The PDK used here is IHP SG13G2 with a modified .lib file: the timing, capacitance and power values were changed, while the .lef, .gds and wire RC files are unchanged. All results below are for the modified .lib, and differ from what the original PDK gives.

$ cat src/rtl/seq_gen_ctrl.sv
// ---------------------------------------------------------------------------
// seq_gen_ctrl
//
// Sequencing controller for the repeated-value sequence 1, 2, 2, 3, 3, 3, ...
// A start command latches an upper bound N. The block then streams every
// value k (1..N) k times over a valid/ready interface, pulses done and
// returns to idle. A downstream consumer may stall the stream at any time.
//
// Optional feature macro: SEQ_GEN_CTRL_MIRROR_EN
//   When defined, the stream descends again after reaching N
//   (e.g. N = 3 gives 1,2,2,3,3,3,2,2,1), so N*N beats are sent in total.
//   When undefined, the DOWN state and its logic are not built.
//
// Parameters:
//   WIDTH      width of the bound, the value and the repeat counter
//              (default `DATA_WIDTH, falling back to 8 if it is not defined)
//
// Ports:
//   clk        in   1      clock, rising edge
//   rst        in   1      synchronous active-high reset
//   start      in   1      start command, only looked at while idle
//   abort      in   1      ends the current sequence, only looked at while busy
//   max_val    in   WIDTH  bound N, latched when a start is accepted
//   out_data   out  WIDTH  current sequence value (registered)
//   out_valid  out  1      out_data is valid (registered)
//   out_ready  in   1      consumer takes the beat on out_valid && out_ready
//   busy       out  1      a sequence is in progress
//   done       out  1      one-cycle pulse after the final beat is accepted
// ---------------------------------------------------------------------------
`ifndef DATA_WIDTH
`define DATA_WIDTH 8
`endif

module seq_gen_ctrl #(
    parameter int WIDTH = `DATA_WIDTH
) (
    input  logic             clk,
    input  logic             rst,
    input  logic             start,
    input  logic             abort,
    input  logic [WIDTH-1:0] max_val,
    output logic [WIDTH-1:0] out_data,
    output logic             out_valid,
    input  logic             out_ready,
    output logic             busy,
    output logic             done
);

`ifdef SEQ_GEN_CTRL_MIRROR_EN
    typedef enum logic [1:0] {IDLE, UP, DOWN} state_t;
`else
    typedef enum logic [1:0] {IDLE, UP} state_t;
`endif

    state_t           state_q, state_d;
    logic [WIDTH-1:0] bound_q, bound_d;
    logic [WIDTH-1:0] value_q, value_d;
    logic [WIDTH-1:0] rep_left_q, rep_left_d;
    logic             out_valid_q, out_valid_d;
    logic             busy_q, busy_d;
    logic             done_q, done_d;

    logic             handshake;

    assign handshake = out_valid_q && out_ready;

    // Next-state logic. Everything holds unless a start is accepted, a beat
    // is handed over or an abort arrives, which keeps out_data/out_valid
    // stable while the consumer stalls. Abort is checked before the
    // handshake so that an abort on the final beat suppresses done.
    always_comb begin
        state_d     = state_q;
        bound_d     = bound_q;
        value_d     = value_q;
        rep_left_d  = rep_left_q;
        out_valid_d = out_valid_q;
        busy_d      = busy_q;
        done_d      = 1'b0;

        case (state_q)
            IDLE: begin
                if (start) begin
                    if (max_val != '0) begin
                        bound_d     = max_val;
                        value_d     = WIDTH'(1);
                        rep_left_d  = WIDTH'(1);
                        state_d     = UP;
                        busy_d      = 1'b1;
                        out_valid_d = 1'b1;
                    end else begin
                        // Empty sequence: no beats, just the completion pulse.
                        done_d = 1'b1;
                    end
                end
            end

            UP: begin
                if (abort) begin
                    state_d     = IDLE;
                    out_valid_d = 1'b0;
                    busy_d      = 1'b0;
                end else if (handshake) begin
                    if (rep_left_q > WIDTH'(1)) begin
                        rep_left_d = rep_left_q - WIDTH'(1);
                    end else if (value_q < bound_q) begin
                        // value < bound, so value + 1 cannot wrap.
                        value_d    = value_q + WIDTH'(1);
                        rep_left_d = value_q + WIDTH'(1);
`ifdef SEQ_GEN_CTRL_MIRROR_EN
                    end else if (bound_q > WIDTH'(1)) begin
                        value_d    = bound_q - WIDTH'(1);
                        rep_left_d = bound_q - WIDTH'(1);
                        state_d    = DOWN;
`endif
                    end else begin
                        state_d     = IDLE;
                        out_valid_d = 1'b0;
                        busy_d      = 1'b0;
                        done_d      = 1'b1;
                    end
                end
            end

`ifdef SEQ_GEN_CTRL_MIRROR_EN
            DOWN: begin
                if (abort) begin
                    state_d     = IDLE;
                    out_valid_d = 1'b0;
                    busy_d      = 1'b0;
                end else if (handshake) begin
                    if (rep_left_q > WIDTH'(1)) begin
                        rep_left_d = rep_left_q - WIDTH'(1);
                    end else if (value_q > WIDTH'(1)) begin
                        value_d    = value_q - WIDTH'(1);
                        rep_left_d = value_q - WIDTH'(1);
                    end else begin
                        state_d     = IDLE;
                        out_valid_d = 1'b0;
                        busy_d      = 1'b0;
                        done_d      = 1'b1;
                    end
                end
            end
`endif

            default: begin
                state_d     = IDLE;
                out_valid_d = 1'b0;
                busy_d      = 1'b0;
            end
        endcase
    end

    // State and output registers with synchronous reset; a reset mid-run
    // discards the partial sequence without a done pulse.
    always_ff @(posedge clk) begin
        if (rst) begin
            state_q     <= IDLE;
            bound_q     <= '0;
            value_q     <= '0;
            rep_left_q  <= '0;
            out_valid_q <= 1'b0;
            busy_q      <= 1'b0;
            done_q      <= 1'b0;
        end else begin
            state_q     <= state_d;
            bound_q     <= bound_d;
            value_q     <= value_d;
            rep_left_q  <= rep_left_d;
            out_valid_q <= out_valid_d;
            busy_q      <= busy_d;
            done_q      <= done_d;
        end
    end

    assign out_data  = value_q;
    assign out_valid = out_valid_q;
    assign busy      = busy_q;
    assign done      = done_q;

endmodule

$ cat config.mk
export PLATFORM = ihp-sg13g2
export DESIGN_NAME = seq_gen_ctrl
export DESIGN_NICKNAME = d
export VERILOG_FILES = /design/src/rtl/seq_gen_ctrl.sv
export SDC_FILE = /design/constraint.sdc
export NUM_CORES = 1
export LEC_CHECK = 0
export BUFFER_PORTS_ARGS = -buffer_cell sg13g2_buf_1
export CAP_MARGIN = 20
export CELL_PAD_IN_SITES_DETAIL_PLACEMENT = 1
export CELL_PAD_IN_SITES_GLOBAL_PLACEMENT = 1
export CORE_ASPECT_RATIO = 1.4
export CORE_MARGIN = 24
export CORE_UTILIZATION = 47
export CTS_BUF_LIST = sg13g2_buf_4
export DETAILED_ROUTE_END_ITERATION = 6
export LIB_FILES = /design/modified/sg13g2_stdcell_typ_1p20V_25C.lib
export PLACE_DENSITY = 0.86
export SETUP_SLACK_MARGIN = 0.02
export SLEW_MARGIN = 15
export SYNTH_ARGS = -nofsm -noshare
export SYNTH_HDL_FRONTEND = slang
export SYNTH_SLANG_ARGS = --single-unit
$ cat constraint.sdc
create_clock -name clk -period 1.7 [get_ports clk]
set_input_delay 0.085 -clock clk [delete_from_list [all_inputs] [get_ports clk]]
set_output_delay 0.085 -clock clk [all_outputs]
set_load 0.02 [all_outputs]
$ cat ihp-sg13g2_excerpts/config.mk
# Excerpt of ihp-sg13g2/config.mk
# The design's config.mk overrides what is set with ?=.
export DONT_USE_CELLS += \
sg13g2_lgcp_1 \
sg13g2_sighold \
sg13g2_slgcp_1 \
sg13g2_dfrbp_2
export CORE_MARGIN ?= 17.5
export PLACE_DENSITY ?= 0.65
export MIN_ROUTING_LAYER    ?= Metal2
export MAX_ROUTING_LAYER    ?= Metal5
$ cat ihp-sg13g2_excerpts/tech.lef
# Excerpt of ihp-sg13g2/lef/sg13g2_tech.lef
LAYER Metal2
  TYPE ROUTING ;
  DIRECTION VERTICAL ;
  PITCH 0.48 ;
  WIDTH 0.20 ;
END Metal2
LAYER Metal3
  TYPE ROUTING ;
  DIRECTION HORIZONTAL ;
  PITCH 0.42 ;
  WIDTH 0.20 ;
END Metal3
LAYER Metal4
  TYPE ROUTING ;
  DIRECTION VERTICAL ;
  PITCH 0.48 ;
  WIDTH 0.20 ;
END Metal4
LAYER Metal5
  TYPE ROUTING ;
  DIRECTION HORIZONTAL ;
  PITCH 0.42 ;
  WIDTH 0.20 ;
END Metal5
# Excerpt of ihp-sg13g2/lef/sg13g2_stdcell.lef
SITE CoreSite
  CLASS CORE ;
  SIZE 0.48 BY 3.78 ;
END CoreSite
$ cat ihp-sg13g2_excerpts/setRC.tcl
# Excerpt of ihp-sg13g2/setRC.tcl
# kohm/um and pF/um, for estimates until the routed wires are extracted.
set_layer_rc -layer Metal2 -resistance 2.53519E-03 -capacitance 1.69121E-04
set_layer_rc -layer Metal3 -resistance 1.54329E-03 -capacitance 1.82832E-04
set_layer_rc -layer Metal4 -resistance 6.31424E-04 -capacitance 1.66454E-04
set_layer_rc -layer Metal5 -resistance 6.84051E-04 -capacitance 8.57431E-05
set_wire_rc -signal -resistance 2.07259E-03 -capacitance 1.73072E-04
set_wire_rc -clock -resistance 2.48603E-03 -capacitance 1.44812E-04
$ cat ihp-sg13g2_excerpts/modified/cells.lib
/* modified .lib (not the original values) */
/* Excerpt of the modified library that the flow read. Cells: for some kinds of gate, the type with
   the most total area after synthesis of run 1. It also covers part of the worst setup path after
   synthesis of run 1. Some of that path's arcs have their delay table, with only the index points
   near the path's slews and loads. Of an arc's conditions, only those that set its delay on the
   path are kept. Further tables are examples, with their first few index points only. Everything
   else is left out. */
/* /design/modified/sg13g2_stdcell_typ_1p20V_25C.lib (modified) */
library (sg13g2_stdcell_typ_1p20V_25C) {
  delay_model : table_lookup;
  capacitive_load_unit (1,pf);
  leakage_power_unit : "1pW";
  time_unit : "1ns";
  voltage_unit : "1V";
  input_threshold_pct_fall : 50;
  input_threshold_pct_rise : 50;
  nom_voltage : 1.2;
  output_threshold_pct_fall : 50;
  output_threshold_pct_rise : 50;
  slew_lower_threshold_pct_fall : 20;
  slew_lower_threshold_pct_rise : 20;
  slew_upper_threshold_pct_fall : 80;
  slew_upper_threshold_pct_rise : 80;
  power_lut_template (POWER_7x7ds1) {
    variable_1 : input_transition_time;
    variable_2 : total_output_net_capacitance;
  }
  lu_table_template (TIMING_DELAY_7x7ds1) {
    variable_1 : input_net_transition;
    variable_2 : total_output_net_capacitance;
  }
  power_lut_template (passive_POWER_7x1ds1) {
    variable_1 : input_transition_time;
  }
  cell (sg13g2_a21oi_1) {
    area : 9.072;
    cell_leakage_power : 212.927;
    pin (Y) {
      direction : "output";
      function : "!((A1*A2)+B1)";
      max_capacitance : 0.3;
      timing () {
        related_pin : "A1";
        timing_sense : negative_unate;
        timing_type : combinational;
        cell_rise (TIMING_DELAY_7x7ds1) {
          index_1 ("0.0186, 0.0966");
          index_2 ("0.001, 0.0234, 0.039");
          values ( \
            "0.0417501, 0.159046, 0.239175", \
            "0.0646565, 0.187934, 0.268441" \
          );
        }
      }
    }
    pin (A1) {
      direction : "input";
      capacitance : 0.00382768;
    }
    pin (A2) {
      direction : "input";
      capacitance : 0.00387285;
    }
    pin (B1) {
      direction : "input";
      capacitance : 0.00365543;
    }
  }
  cell (sg13g2_and4_1) {
    area : 14.5152;
    cell_leakage_power : 192.924;
    pin (X) {
      direction : "output";
      function : "(A*B*C*D)";
      max_capacitance : 0.3;
      timing () {
        related_pin : "A";
        timing_sense : positive_unate;
        timing_type : combinational;
        cell_rise (TIMING_DELAY_7x7ds1) {
          index_1 ("0.0186, 0.0966");
          index_2 ("0.001, 0.0234, 0.039");
          values ( \
            "0.139953, 0.241879, 0.297928", \
            "0.176948, 0.279718, 0.335667" \
          );
        }
      }
    }
    pin (A) {
      direction : "input";
      capacitance : 0.00284372;
    }
    pin (B) {
      direction : "input";
      capacitance : 0.00299495;
    }
    pin (C) {
      direction : "input";
      capacitance : 0.00298943;
    }
    pin (D) {
      direction : "input";
      capacitance : 0.00299898;
    }
  }
  cell (sg13g2_buf_4) {
    area : 14.5152;
    cell_leakage_power : 377.836;
    pin (X) {
      direction : "output";
      function : "A";
      max_capacitance : 1.2;
      timing () {
        related_pin : "A";
        timing_sense : positive_unate;
        timing_type : combinational;
        cell_rise (TIMING_DELAY_7x7ds1) {
          index_1 ("0.0186, 0.0966");
          index_2 ("0.001, 0.0936, 0.156");
          values ( \
            "0.0538557, 0.111319, 0.144775", \
            "0.0855471, 0.143909, 0.177192" \
          );
        }
      }
    }
    pin (A) {
      direction : "input";
      capacitance : 0.00388726;
    }
  }
  cell (sg13g2_dfrbpq_1) {
    area : 48.9888;
    cell_leakage_power : 597.304;
    pin (Q) {
      direction : "output";
      function : "IQ";
      max_capacitance : 0.3;
      timing () {
        related_pin : "CLK";
        timing_sense : non_unate;
        timing_type : rising_edge;
        cell_fall (TIMING_DELAY_7x7ds1) {
          index_1 ("0.0186, 0.0966, 0.174");
          index_2 ("0.0234, 0.039");
          values ( \
            "0.146383, 0.170612", \
            "0.172797, 0.197122", \
            "0.190475, 0.214773" \
          );
        }
      }
    }
    pin (CLK) {
      direction : "input";
      capacitance : 0.00279738;
      internal_power () {
        rise_power (passive_POWER_7x1ds1) {
          index_1 ("0.0186, 0.0966");
          values ( \
            "0.0182272, 0.0175898" \
          );
        }
      }
    }
    pin (D) {
      direction : "input";
      capacitance : 0.00143382;
    }
    pin (RESET_B) {
      direction : "input";
      capacitance : 0.00513753;
    }
    ff (IQ,IQN) {
      clear : "RESET_B'";
      clocked_on : "CLK";
      next_state : "D";
    }
  }
  cell (sg13g2_inv_1) {
    area : 5.4432;
    cell_leakage_power : 119.706;
    pin (Y) {
      direction : "output";
      function : "!(A)";
      max_capacitance : 0.3;
      timing () {
        related_pin : "A";
        timing_sense : negative_unate;
        timing_type : combinational;
        cell_rise (TIMING_DELAY_7x7ds1) {
          index_1 ("0.0186, 0.0966");
          index_2 ("0.001, 0.0234, 0.039");
          values ( \
            "0.0232381, 0.0959335, 0.144795", \
            "0.0450117, 0.143938, 0.194746" \
          );
        }
      }
    }
    pin (A) {
      direction : "input";
      capacitance : 0.0026954;
    }
  }
  cell (sg13g2_mux2_1) {
    area : 18.144;
    cell_leakage_power : 472.971;
    pin (X) {
      direction : "output";
      function : "(!S*A0)+(S*A1)";
      max_capacitance : 0.3;
      timing () {
        related_pin : "S";
        timing_sense : negative_unate;
        timing_type : combinational;
        when : "(A0 * !A1)";
        cell_fall (TIMING_DELAY_7x7ds1) {
          index_1 ("0.0186, 0.0966");
          index_2 ("0.001, 0.0234");
          values ( \
            "0.177417, 0.261996", \
            "0.22015, 0.304636" \
          );
        }
      }
    }
    pin (A0) {
      direction : "input";
      capacitance : 0.00361472;
    }
    pin (A1) {
      direction : "input";
      capacitance : 0.00374999;
    }
    pin (S) {
      direction : "input";
      capacitance : 0.0065654;
    }
  }
  cell (sg13g2_nand3_1) {
    area : 9.072;
    cell_leakage_power : 148.214;
    pin (Y) {
      direction : "output";
      function : "!(A*B*C)";
      max_capacitance : 0.3;
      timing () {
        related_pin : "C";
        timing_sense : negative_unate;
        timing_type : combinational;
        cell_fall (TIMING_DELAY_7x7ds1) {
          index_1 ("0.174, 0.3294");
          index_2 ("0.001, 0.0234");
          values ( \
            "0.112875, 0.282707", \
            "0.139271, 0.333835" \
          );
        }
      }
      internal_power () {
        related_pin : "C";
        rise_power (POWER_7x7ds1) {
          index_1 ("0.0186, 0.0966, 0.174");
          index_2 ("0.001, 0.0234, 0.039");
          values ( \
            "0.00386509, 0.00388468, 0.00381958", \
            "0.00351618, 0.00370934, 0.00369981", \
            "0.0036146, 0.00361664, 0.00366888" \
          );
        }
      }
    }
    pin (A) {
      direction : "input";
      capacitance : 0.0037149;
    }
    pin (B) {
      direction : "input";
      capacitance : 0.00388224;
    }
    pin (C) {
      direction : "input";
      capacitance : 0.00384313;
    }
  }
  cell (sg13g2_nor2_1) {
    area : 7.2576;
    cell_leakage_power : 88.7281;
    pin (Y) {
      direction : "output";
      function : "!(A+B)";
      max_capacitance : 0.3;
    }
    pin (A) {
      direction : "input";
      capacitance : 0.00419614;
    }
    pin (B) {
      direction : "input";
      capacitance : 0.0040283;
    }
  }
  cell (sg13g2_nor3_2) {
    area : 16.3296;
    pin (Y) {
      direction : "output";
      function : "!(A+B+C)";
      max_capacitance : 0.6;
      timing () {
        related_pin : "B";
        timing_sense : negative_unate;
        timing_type : combinational;
        cell_rise (TIMING_DELAY_7x7ds1) {
          index_1 ("0.0186, 0.0966");
          index_2 ("0.001, 0.0468");
          values ( \
            "0.0866947, 0.360989", \
            "0.119586, 0.399974" \
          );
        }
      }
    }
    pin (A) {
      direction : "input";
      capacitance : 0.00794837;
    }
    pin (B) {
      direction : "input";
      capacitance : 0.00793748;
    }
    pin (C) {
      direction : "input";
      capacitance : 0.00768915;
    }
  }
  cell (sg13g2_o21ai_1) {
    area : 9.072;
    cell_leakage_power : 214.022;
    pin (Y) {
      direction : "output";
      function : "!((A1+A2)*B1)";
      max_capacitance : 0.3;
      timing () {
        related_pin : "A2";
        timing_sense : negative_unate;
        timing_type : combinational;
        cell_rise (TIMING_DELAY_7x7ds1) {
          index_1 ("0.0186, 0.0966");
          index_2 ("0.001, 0.0234");
          values ( \
            "0.0456174, 0.168764", \
            "0.06856, 0.196554" \
          );
        }
      }
      internal_power () {
        related_pin : "B1";
        rise_power (POWER_7x7ds1) {
          index_1 ("0.0186, 0.0966");
          index_2 ("0.001, 0.0234, 0.039");
          values ( \
            "0.00191602, 0.00249704, 0.00248842", \
            "0.0017425, 0.00223001, 0.0022741" \
          );
        }
      }
    }
    pin (A1) {
      direction : "input";
      capacitance : 0.00461902;
    }
    pin (A2) {
      direction : "input";
      capacitance : 0.00457662;
    }
    pin (B1) {
      direction : "input";
      capacitance : 0.00439719;
    }
  }
  cell (sg13g2_or2_2) {
    area : 10.8864;
    pin (X) {
      direction : "output";
      function : "(A+B)";
      max_capacitance : 0.6;
      timing () {
        related_pin : "B";
        timing_sense : positive_unate;
        timing_type : combinational;
        cell_rise (TIMING_DELAY_7x7ds1) {
          index_1 ("0.0186, 0.0966");
          index_2 ("0.001, 0.0468, 0.078");
          values ( \
            "0.0507639, 0.108378, 0.143609", \
            "0.0828581, 0.141281, 0.176578" \
          );
        }
      }
    }
    pin (A) {
      direction : "input";
      capacitance : 0.00277538;
    }
    pin (B) {
      direction : "input";
      capacitance : 0.0025805;
    }
  }
  cell (sg13g2_or4_1) {
    area : 14.5152;
    cell_leakage_power : 170.029;
    pin (X) {
      direction : "output";
      function : "(A+B+C+D)";
      max_capacitance : 0.3;
    }
    pin (A) {
      direction : "input";
      capacitance : 0.00292427;
    }
    pin (B) {
      direction : "input";
      capacitance : 0.00282178;
    }
    pin (C) {
      direction : "input";
      capacitance : 0.00278476;
    }
    pin (D) {
      direction : "input";
      capacitance : 0.00269199;
    }
  }
  cell (sg13g2_tiehi) {
    area : 7.2576;
    cell_leakage_power : 133.552;
    pin (L_HI) {
      direction : "output";
      function : "1";
    }
  }
  cell (sg13g2_xnor2_1) {
    area : 14.5152;
    cell_leakage_power : 389.534;
    pin (Y) {
      direction : "output";
      function : "!(A^B)";
      max_capacitance : 0.3;
      timing () {
        related_pin : "A";
        timing_sense : non_unate;
        timing_type : combinational;
        cell_rise (TIMING_DELAY_7x7ds1) {
          index_1 ("0.0186, 0.0966");
          index_2 ("0.001, 0.0234, 0.039");
          values ( \
            "0.0538521, 0.184551, 0.273584", \
            "0.0811184, 0.216397, 0.30579" \
          );
        }
      }
    }
    pin (A) {
      direction : "input";
      capacitance : 0.00550935;
    }
    pin (B) {
      direction : "input";
      capacitance : 0.00498654;
    }
  }
}
(results with the modified .lib)
# == After elaboration in Yosys (flattened, before gate mapping) ==
# Cells that the tools add are included.
# classes
n_reduce_logical,8
n_addsub,2
mux,32
eq_ne,11
magnitude_cmp,2
# op_table
operator,count
$mux 8,9
$pmux 8 s2,2
$mux 1,12
$mux 2,6
$ne 2x2->1 const B,6
$ne 3x3->1 const B,4
$add 8x1->8 const B,1
$gt 8x1->1 const B,1
$lt 8x8->1,1
$reduce_bool 8->1,1
$sub 8x1->8 const B,1
$reduce_and 7->1,1
$reduce_and 6->1,1
$reduce_and 5->1,1
$pmux 1 s2,2
$pmux 2 s2,1
$reduce_and 3->1,1
$eq 2x1->1 const B,1
$logic_not 2->1,1
$reduce_bool 2->1,1
$logic_and 1x1->1,1
# word_totals
in_bits,13
word_cells,61
ff_bits,28

# == Depth between registers and ports, before layout ==
# Gate-level depths: netlist of run 1.
# depth
ltp_word,6
ltp_mapped,9
ltp_nobuf,6

# == Worst setup path after synthesis of run 1 ==
# No wires, ideal clock.
# synth_path
kind,reg2reg
from,reg rep_left_q[1]
to,reg rep_left_q[1]
path_slack_ns,0.440
required_ns,1.612
synth_period_minus_slack_ns,1.260
path_stages_with_launch,8
t_arrival_ns,1.173
cell_sequence,dfrbpq_1 -> or4_1 -> nor3_2 -> nand3_1 -> o21ai_1 -> buf_4 -> or2_2 -> mux2_1
# synth_via
elab_chain_len,5
word_cells_on_any_way,8
# synth_rtl
item,line,source
from (decl),58,"logic [WIDTH-1:0] rep_left_q, rep_left_d;"
from (signal assigned),169,rep_left_q <= rep_left_d;
$sub 8x1->8 or $gt 8x1->1 (tied branches),"104, 103",
$mux 8,103,if (rep_left_q > WIDTH'(1)) begin
$mux 8,102,end else if (handshake) begin
$mux 8,98,if (abort) begin
$pmux 8 s2,80,case (state_q)
# Parallel ways exist; a longest one is shown, timed or not. The select of a mux whose other input is x is not followed.
# A chain may end at the register's enable or synchronous reset.

# == Worst setup path after layout of run 1 ==
# Same ends and word-level chain as after synthesis.

# == Cells and area after synthesis of run 1, for the excerpt's cell types ==
# synth_cell_usage
cell,count,total_area_um2
dfrbpq_1,26,1273.7
o21ai_1,31,281.2
nand3_1,19,172.4
a21oi_1,15,136.1
or4_1,8,116.1
nor2_1,15,108.9
buf_4,4,58.1
inv_1,8,43.5
xnor2_1,3,43.5
nor3_2,2,32.7
and4_1,2,29.0
or2_2,2,21.8
mux2_1,1,18.1
tiehi,1,7.3
types not in the excerpt (23),95,947.0
all cells,232,3289.4

# == Cell delays on the worst setup path before layout of run 1 ==
# No wires, ideal clock.
# synth_path_start
kind,reg2reg
launch_clock_arrival_ns,0.0000
# synth_arcs
cell,arc,edges,in_slew_ns,fanout,load_pF,arc_delay_ns
dfrbpq_1,CLK->Q,rise->fall,0.0000,7,0.0300,0.1504
or4_1,B->X,fall->fall,0.0689,3,0.0197,0.2195
nor3_2,B->Y,fall->rise,0.0772,4,0.0159,0.2022
nand3_1,C->Y,rise->fall,0.1871,1,0.0043,0.1406
o21ai_1,A2->Y,fall->rise,0.0832,1,0.0040,0.0819
buf_4,A->X,rise->rise,0.0664,10,0.0400,0.0977
or2_2,B->X,rise->rise,0.0437,4,0.0209,0.0862
mux2_1,S->X,rise->fall,0.0457,1,0.0014,0.1939
# synth_capture
t_arrival_ns,1.1725
required_ns,1.6123
path_slack_ns,0.4398

(results with the modified .lib)
==> results of run 1 <==
==> per-stage QoR <==
| step | utilization | std cells | cell area [um2] |
|---|---|---|---|
| after floorplan | - | 257 | 3470 |
| after global placement | 0.543 | 285 | 3620 |
| after detailed placement | 0.543 | 285 | 3620 |
| after CTS | 0.556 | 292 | 3710 |
| after global routing | 0.556 | 292 | 3710 |
| final | 0.556 | 292 | 3710 |
==> logic make-up after synthesis <==
logic type / after synthesis
and+or+nand+nor: 117
AOI/OAI and AO/OA: 63
DFF: 26
buffers and inverters: 20
xor gates and xnor gates: 4
muxes: 1
other: 1
==> cells in the mapped netlist (8+ instances only) <==
master     n  area (um2)
a21o_1     9         114
a21oi_1   15         136
dfrbpq_1  26        1270
inv_1      8        43.5
nand2_1   23         167
nand2b_1  15         136
nand3_1   19         172
nor2_1    15         109
nor2b_1    8        72.6
o21ai_1   31         281
or4_1      8         116
==> tightest hold or removal path, delay by kind of cell <==
kind,cells,cell delay (ns)
and+or+nand+nor,1,0.04
buffers and inverters,1,0.05
AOI/OAI and AO/OA,1,0.04
==> how the worst max path moves through the flow <==
stage / start / endpoint / slack [ns] / cells after the start
after CTS: rep_left_q[1] / rep_left_q[1] / 0.20 / 6
after detailed placement: rep_left_q[1] / rep_left_q[1] / 0.21 / 6
final: rep_left_q[1] / rep_left_q[1] / 0.20 / 6
after global routing: rep_left_q[1] / rep_left_q[1] / 0.09 / 6
after floorplan: rep_left_q[1] / rep_left_q[1] / 0.44 / 7
after global placement: rep_left_q[1] / rep_left_q[1] / 0.30 / 6
==> registers in the layout, indices dropped and copies added (netlist names) <==
register,flops
rep_left_q,8
busy,1
bound_q,8
out_data,8
done,1
==> power by group <==
part / internal, mW / total [mW] / switching, mW
combinational: 0.0905 / 0.213 / 0.122
sequential: 1.41 / 1.43 / 0.0186
clock: 0.156 / 0.295 / 0.139
total: 1.65 / 1.93 / 0.279
==> routing by layer <==
metal	vias to the layer above	wire, um	GRT usage
Metal5	-	0	0
Metal4	0	232	0.00107
Metal3	42	2570	0.0727
Metal2	812	4540	0.185
Metal1	933	-	-
==> final cells by class <==
type                    count  area share
clock inverters             2     0.00294
clock buffers               5      0.0196
multi-input cells         185       0.493
repair buffers             39      0.0764
flip-flops and latches     26       0.344
inverters                   9      0.0137
tie cells                  26      0.0509
==> results.cfg, run 1 <==
[timing]
rsz0062_at_grt = no
setup_slack_ns = 0.200
drv_fanout = 0
fin_skew_ns = 0.00349
finalWorstPathRequiredPeriod_ns = 1.50
holdWs_ns = 0.0956
fin_setup_tns_ns = 0
slew-limit-headroom = 0.858
clock.fmax_ghz = 0.666
hold_violations = 0
setup_viol = 0
drv_slew = 0
fin_crit_sh = 0.883
worst_pin_slew_ns = 0.355

[power_and_ir_drop]
total_power_mw = 1.93
p_per_area_nw_per_um2 = 522
ir_worst_vdd_v = 0.00414
p_leak_nw = 339

[cts]
numCtsBuffers = 5
cts_root_buffer = buf_4
cts_resized = 0
cts_sinks = 26
clock_latency_ns = 0.15
cts_setup_buffers = 0
htreeDepth = 2
cts_hold_buf = 0
clkSlewWorstSetupHoldPaths_ns = 0.04
cts_tree = built
clock_path_buffers = 2

[yosys]
synth-simple-area-share = 0.340
netlist_area_um2 = 3290
yosys_warnings = 1
synthMuxAreaShare = 0.00552
synthXorXnorAreaFrac = 0.0177
ys_ff_latch = 26
netlist_instances = 232
synth_comb_area_leader = simple AND/OR/NAND/NOR gates
ys_types = 37
ys_seq_area_frac = 0.387
avgSynthCellArea_um2 = 14.2
synth_ff_type = dfrbpq_1
synth-compound-area-share = 0.192

[finish]
areaGrowthSynthToFinish_pct = 12.7
layout_commonest_cell = buf_1
multi_input_area_um2 = 1830
nFillCells = 516
seqCellArea_um2 = 1270
diodes = 0
drive_gt1_frac = 0.0582
layout_common_cells = buf_1 (39), o21ai_1 (31), dfrbpq_1 (26), tiehi (26), nand2_1 (23)
nets = 305

[grt]
grt_max_degree = 9
overflow = 0
grt_usage = 0.0612
grt_pass1_vias = 1828
antenna_found_initial = 0
grt_pass1_wl_mm = 11.9

[drt]
drt_iter0_markers = 162
route.detailed.drc = 0
vias = 1787
viasPerCell = 6.12
firstDrtPassIters = 4
antenna_left = 0
routed_wl_mm = 7.34
wire_per_inst_um = 25.1

[worst_setup_path]
r2r_start = rep_left_q[1]
r2r_slack_ns = 0.20
cp.arrival_ns = 1.56
critPathLaunchType = flop
critPathMaxFanout = 7
crit_buf_inv = 0
critPathKind = flop to flop
cpPeakStageDelay_ns = 0.25
crit_chain = or4_1, nor3_2, nand3_1, o21ai_1, or2_2, mux2_1
r2r_cells = 6
critPathCaptureType = flop
crit_family = simple AND/OR/NAND/NOR gates
worst_r2r_endpoint = rep_left_q[1]
crit_required_ns = 1.76
cpMaxStageDelayCell = nor3_2

[floorplanning]
die_w_um = 119
start_util = 0.493
row_count = 25
core_area_um2 = 6670
die_h_um = 147
die-area_um2 = 17400
io_pins = 24
taps = 0

[job]
cap_viol_max_count = 0

[placement]
preCtsSetupSlack_ns = 0.215
dpl.hpwl_mm = 6.04
numPortBuffers = 23
gp_congestion = 0.461

[worst_hold_path]
hp-class = input pin to flop
min_path_cells = 3
hold_end = bound_q[6]
min_from = max_val[6]

[status]
outcome = finished clean
Note: power is estimated with default switching activity, not from simulation.
==> run 2: changes to the inputs <==
BUFFER_PORTS_ARGS = -buffer_cell sg13g2_buf_2   (was -buffer_cell sg13g2_buf_1)
(results with the modified .lib)
==> run 2 against run 1 <==
Effect of this change:
- sequential cell count is the same
- sequential power is essentially flat
- routed wire length grew 0.79%
- via count grew 1.3%
- die area is the same
- critical path type unchanged
- design area grew 1.1%
- highest routed layer unchanged
- fmax grew 4.7%
==> results.cfg, run 2 (synthesis gave the netlist of run 1 again) <==
[status]
outcome = finished clean

[placement]
gp_congestion = 0.460
numPortBuffers = 23
dpl_cell_area_um2 = 3670
dpl.hpwl_mm = 6.05
placed_cells = 285

[worst_setup_path]
crit_family = simple AND/OR/NAND/NOR gates
cpPeakStageDelay_ns = 0.27
r2r_start = rep_left_q[1]
crit_required_ns = 1.76
critPathKind = flop to flop
critPathMaxFanout = 8
startpoint = rep_left_q[1]
r2r_cells = 7
critPathLaunchType = flop
cpMaxStageDelayCell = nor3_2
critPathCaptureType = flop
cp.depth = 7
crit_buf_inv = 1
crit_chain = or4_1, nor3_2, nand3_1, o21ai_1, buf_1, or4_1, nand3_1
cp.arrival_ns = 1.50

[power_and_ir_drop]
p_comb_frac = 0.113
ir_worst_vdd_v = 0.00580
p_leak_nw = 338
power.switching_mw = 0.282
p_int_mw = 1.66
pwr-share-seq = 0.736
clkPwrFrac = 0.152
p_sw_frac = 0.145
p_per_area_nw_per_um2 = 518

[grt]
antenna_found_initial = 0
grt_max_degree = 9
grt_usage = 0.0615
grt_pass1_vias = 1831
grt_pass1_wl_mm = 11.9
use_metal4 = 0.00214
grt-busiest-layer = Metal2
grtUsagemetal2 = 0.181
gr-usage-metal3 = 0.0758
overflow = 0

[job]
cap_viol_max_count = 0

[cts]
cts_root_buffer = buf_4
htreeDepth = 2
numCtsBuffers = 5
cts_sinks = 26
clock_latency_ns = 0.15
cts_setup_buffers = 0
cts_hold_buf = 0
clock_path_buffers = 2
clkSlewWorstSetupHoldPaths_ns = 0.04
cts_tree = built
cts_resized = 0

[worst_hold_path]
hp-class = input pin to flop
min_path_cells = 3
min_from = max_val[7]

[floorplanning]
die-area_um2 = 17400
die_h_um = 147
core_area_um2 = 6670
row_count = 25
die_w_um = 119
start_util = 0.493
taps = 0
io_pins = 24

[timing]
fin_skew_ns = 0.00154
fin_crit_sh = 0.843
fin_setup_tns_ns = 0
finalWorstPathRequiredPeriod_ns = 1.43
setup_viol = 0
rsz0062_at_grt = no
hold_violations = 0
worst_pin_slew_ns = 0.326
slew-limit-headroom = 0.870
drv_slew = 0
drv_fanout = 0
clock.fmax_ghz = 0.698

[drt]
vias = 1810
viasPerCell = 6.20
antenna_left = 0
route.detailed.drc = 0
drt_iter0_markers = 143
routed_wl_mm = 7.40
firstDrtPassIters = 4
wire_per_inst_um = 25.3

[finish]
layout_commonest_cell = o21ai_1
diodes = 0
final_cells = 292
nets = 305
areaGrowthSynthToFinish_pct = 14.0
fin_util = 0.562
nFillCells = 506
layout_common_cells = o21ai_1 (31), dfrbpq_1 (26), tiehi (26)
drive_gt1_frac = 0.137
design_area_um2 = 3750
run 2: cell types whose count changed in the layout (fill, tap and decap cells not counted):
| cell | before | now |
|---|---|---|
| buf_2 | 0 | 23 |
| buf_1 | 39 | 16 |
run 2: cell type report:
| cell class | count | area (um2) | share of cell area |
|---|---|---|---|
| Clock buffer | 5 | 72.6 | 0.0194 |
| Sequential cell | 26 | 1270 | 0.340 |
| Clock inverter | 2 | 10.9 | 0.00290 |
| Inverter | 9 | 50.8 | 0.0136 |
| Timing Repair Buffer | 39 | 325 | 0.0866 |
| Tie cell | 26 | 189 | 0.0503 |
| Multi-Input combinational cell | 185 | 1830 | 0.487 |
run 2: worst min-delay path, delay by kind of cell:
| kind | cells | cell delay, ns |
|---|---|---|
| AO/OA/AOI/OAI | 1 | 0.04 |
| AND/OR/NAND/NOR | 1 | 0.04 |
| buffers and inverters | 1 | 0.05 |
run 2: metrics by stage:
stage                     worst slack [ns]  power (mW)  hold WS, ns
after floorplan                      0.440        1.60        0.181
after global placement               0.273        1.66        0.236
after detailed placement             0.258        1.66        0.249
after CTS                            0.245        1.95       0.0882
after global routing                 0.156        2.00       0.0909
final                                0.267        1.94       0.0926
run 2: worst paths after layout:
path                            slack (ns)       endpoint
worst min register to register        0.25     bound_q[6]
worst min-delay path                  0.09     bound_q[7]
worst max-delay path                  0.27  rep_left_q[5]
worst max register to register        0.27  rep_left_q[5]
run 2: power by group through the flow:
stage | combinational, mW | sequential, mW | clock, mW
after floorplan | 0.168 | 1.44 | 0
after global placement | 0.213 | 1.44 | 0
after detailed placement | 0.216 | 1.44 | 0
after CTS | 0.217 | 1.43 | 0.308
after global routing | 0.237 | 1.43 | 0.332
final | 0.219 | 1.43 | 0.294
run 2: metal layers:
metal	wire length [um]	vias up
Metal5	0	-
Metal4	363	0
Metal3	2560	47
Metal2	4480	828
Metal1	-	935
==> run 3: changes to the inputs <==
CORE_UTILIZATION = 42   (was 47)
PLACE_DENSITY = 0.82   (was 0.86)
clock period = 1.3 ns   (was 1.7 ns; I/O delays follow)
(results with the modified .lib)
==> run 3 against run 2 <==
Effect of this change:
- sequential cell count stayed put
- sequential share of layout area shrank 1.3 points
- critical path type unchanged
- combinational power increased by 42%
- design area grew 4.0%
- clock power rose by 33%
- total power grew 32%
- worst hold slack worse by 0.022 ns
- via count increased by 8.5%
==> results.cfg, run 3 (synthesis gave the netlist of run 1 again) <==
[timing]
hold_violations = 0
drv_slew = 0
rsz0062_at_grt = no
clock.fmax_ghz = 0.815
finalWorstPathRequiredPeriod_ns = 1.23
drv_fanout = 0
fin_crit_sh = 0.944
holdWs_ns = 0.0706
setup_viol = 0
fin_setup_tns_ns = 0
fin_skew_ns = 0.00352
worst_pin_slew_ns = 0.251
slew-limit-headroom = 0.900
setup_slack_ns = 0.0734

[finish]
diodes = 0
multi_input_area_um2 = 1840
drive_gt1_frac = 0.148
areaGrowthSynthToFinish_pct = 18.5
layout_common_cells = o21ai_1 (31), buf_1 (30), buf_2 (27)
nFillCells = 595
fin_util = 0.514
seqCellArea_um2 = 1280
nets = 323
layout_commonest_cell = o21ai_1

[drt]
vias = 1963
metal2_length_mm = 4.46
routed_wl_mm = 7.68
viasPerCell = 6.33
route.detailed.drc = 0
firstDrtPassIters = 4
metal4_wirelength_um = 493
drt_iter0_markers = 143
wl_metal3_mm = 2.73
antenna_left = 0
wire_per_inst_um = 24.8

[cts]
clock_latency_ns = 0.15
cts_tree = built
htreeDepth = 2
numCtsBuffers = 5
clock_path_buffers = 2
clkSlewWorstSetupHoldPaths_ns = 0.04
cts_root_buffer = buf_4
cts_sinks = 26

[floorplanning]
die_w_um = 123
row_count = 27
taps = 0
die-area_um2 = 18800
core_area_um2 = 7590
io_pins = 24
start_util = 0.433
die_h_um = 153

[status]
outcome = finished clean

[grt]
grt_usage = 0.0564
grt_max_degree = 9
overflow = 0
grt_pass1_vias = 1925
antenna_found_initial = 0
grt_pass1_wl_mm = 12.2

[worst_setup_path]
critPathLaunchType = flop
cp.arrival_ns = 1.29
critPathMaxFanout = 7
r2r_slack_ns = 0.07
crit_required_ns = 1.36
critPathCaptureType = flop
critPathKind = flop to flop

[worst_hold_path]
hp-class = input pin to flop

[power_and_ir_drop]
p_per_area_nw_per_um2 = 658
total_power_mw = 2.57
ir_worst_vdd_v = 0.00620
p_leak_nw = 439

[placement]
preCtsSetupSlack_ns = 0.0166
gp_congestion = 0.450
dpl.hpwl_mm = 6.24
numPortBuffers = 23

[job]
cap_viol_max_count = 0
[run 3: changes by cell type in the layout (fill, tap and decap cells not counted)]
cell | before | now
buf_1 | 16 | 30
buf_2 | 23 | 27
dfrbpq_1 | 26 | 25
dfrbpq_2 | 0 | 1
nor4_1 | 2 | 1
nor4_2 | 2 | 3
[run 3: power breakdown]
| part | internal (mW) | switching, mW |
|---|---|---|
| registers | 1.84 | 0.0223 |
| clock network | 0.204 | 0.187 |
| logic | 0.140 | 0.171 |
[run 3: cell type report]
| type | instances | share of cell area |
|---|---|---|
| multi-input combinational | 185 | 0.471 |
| sequential | 26 | 0.327 |
| timing repair buffer | 57 | 0.119 |
| tie | 26 | 0.0484 |
| clock buffer | 5 | 0.0186 |
| inverter | 9 | 0.0130 |
| clock inverter | 2 | 0.00279 |
[run 3: timing repair]
action	CTS	global route
resized for setup	1	2
pin swaps	1	7
endpoints found under the setup margin	4	10
hold buffers	0	0
setup buffers	0	5
[run 3: final timing paths]
check | startpoint | to | depth (start not counted)
setup / recovery | rep_left_q[1] | rep_left_q[5] | 9
hold / removal | max_val[5] | bound_q[5] | 3
setup reg to reg | rep_left_q[1] | rep_left_q[5] | 9
hold reg to reg | bound_q[6] | bound_q[6] | 2
[run 3: worst max-delay path, cell delays in order (launching register included)]
cell	delay, ns
dfrbpq_2	0.15
buf_1	0.07
or4_1	0.19
nor3_2	0.18
nand3_1	0.13
o21ai_1	0.12
buf_2	0.11
buf_1	0.09
o21ai_1	0.06
nand3_1	0.05
[run 3: metal layers]
| layer | GRT usage | vias to the layer above | share of wire |
|---|---|---|---|
| Metal1 | - | 972 | - |
| Metal2 | 0.165 | 912 | 0.58 |
| Metal3 | 0.0707 | 79 | 0.35 |
| Metal4 | 0.00196 | 0 | 0.064 |
| Metal5 | 0 | - | 0 |
[run 3: metrics by stage]
stage | cells | cell area, um2
after global routing | 310 | 3900
final | 310 | 3900
after CTS | 305 | 3850
after global placement | 298 | 3760
after detailed placement | 298 | 3760
after floorplan | 257 | 3470
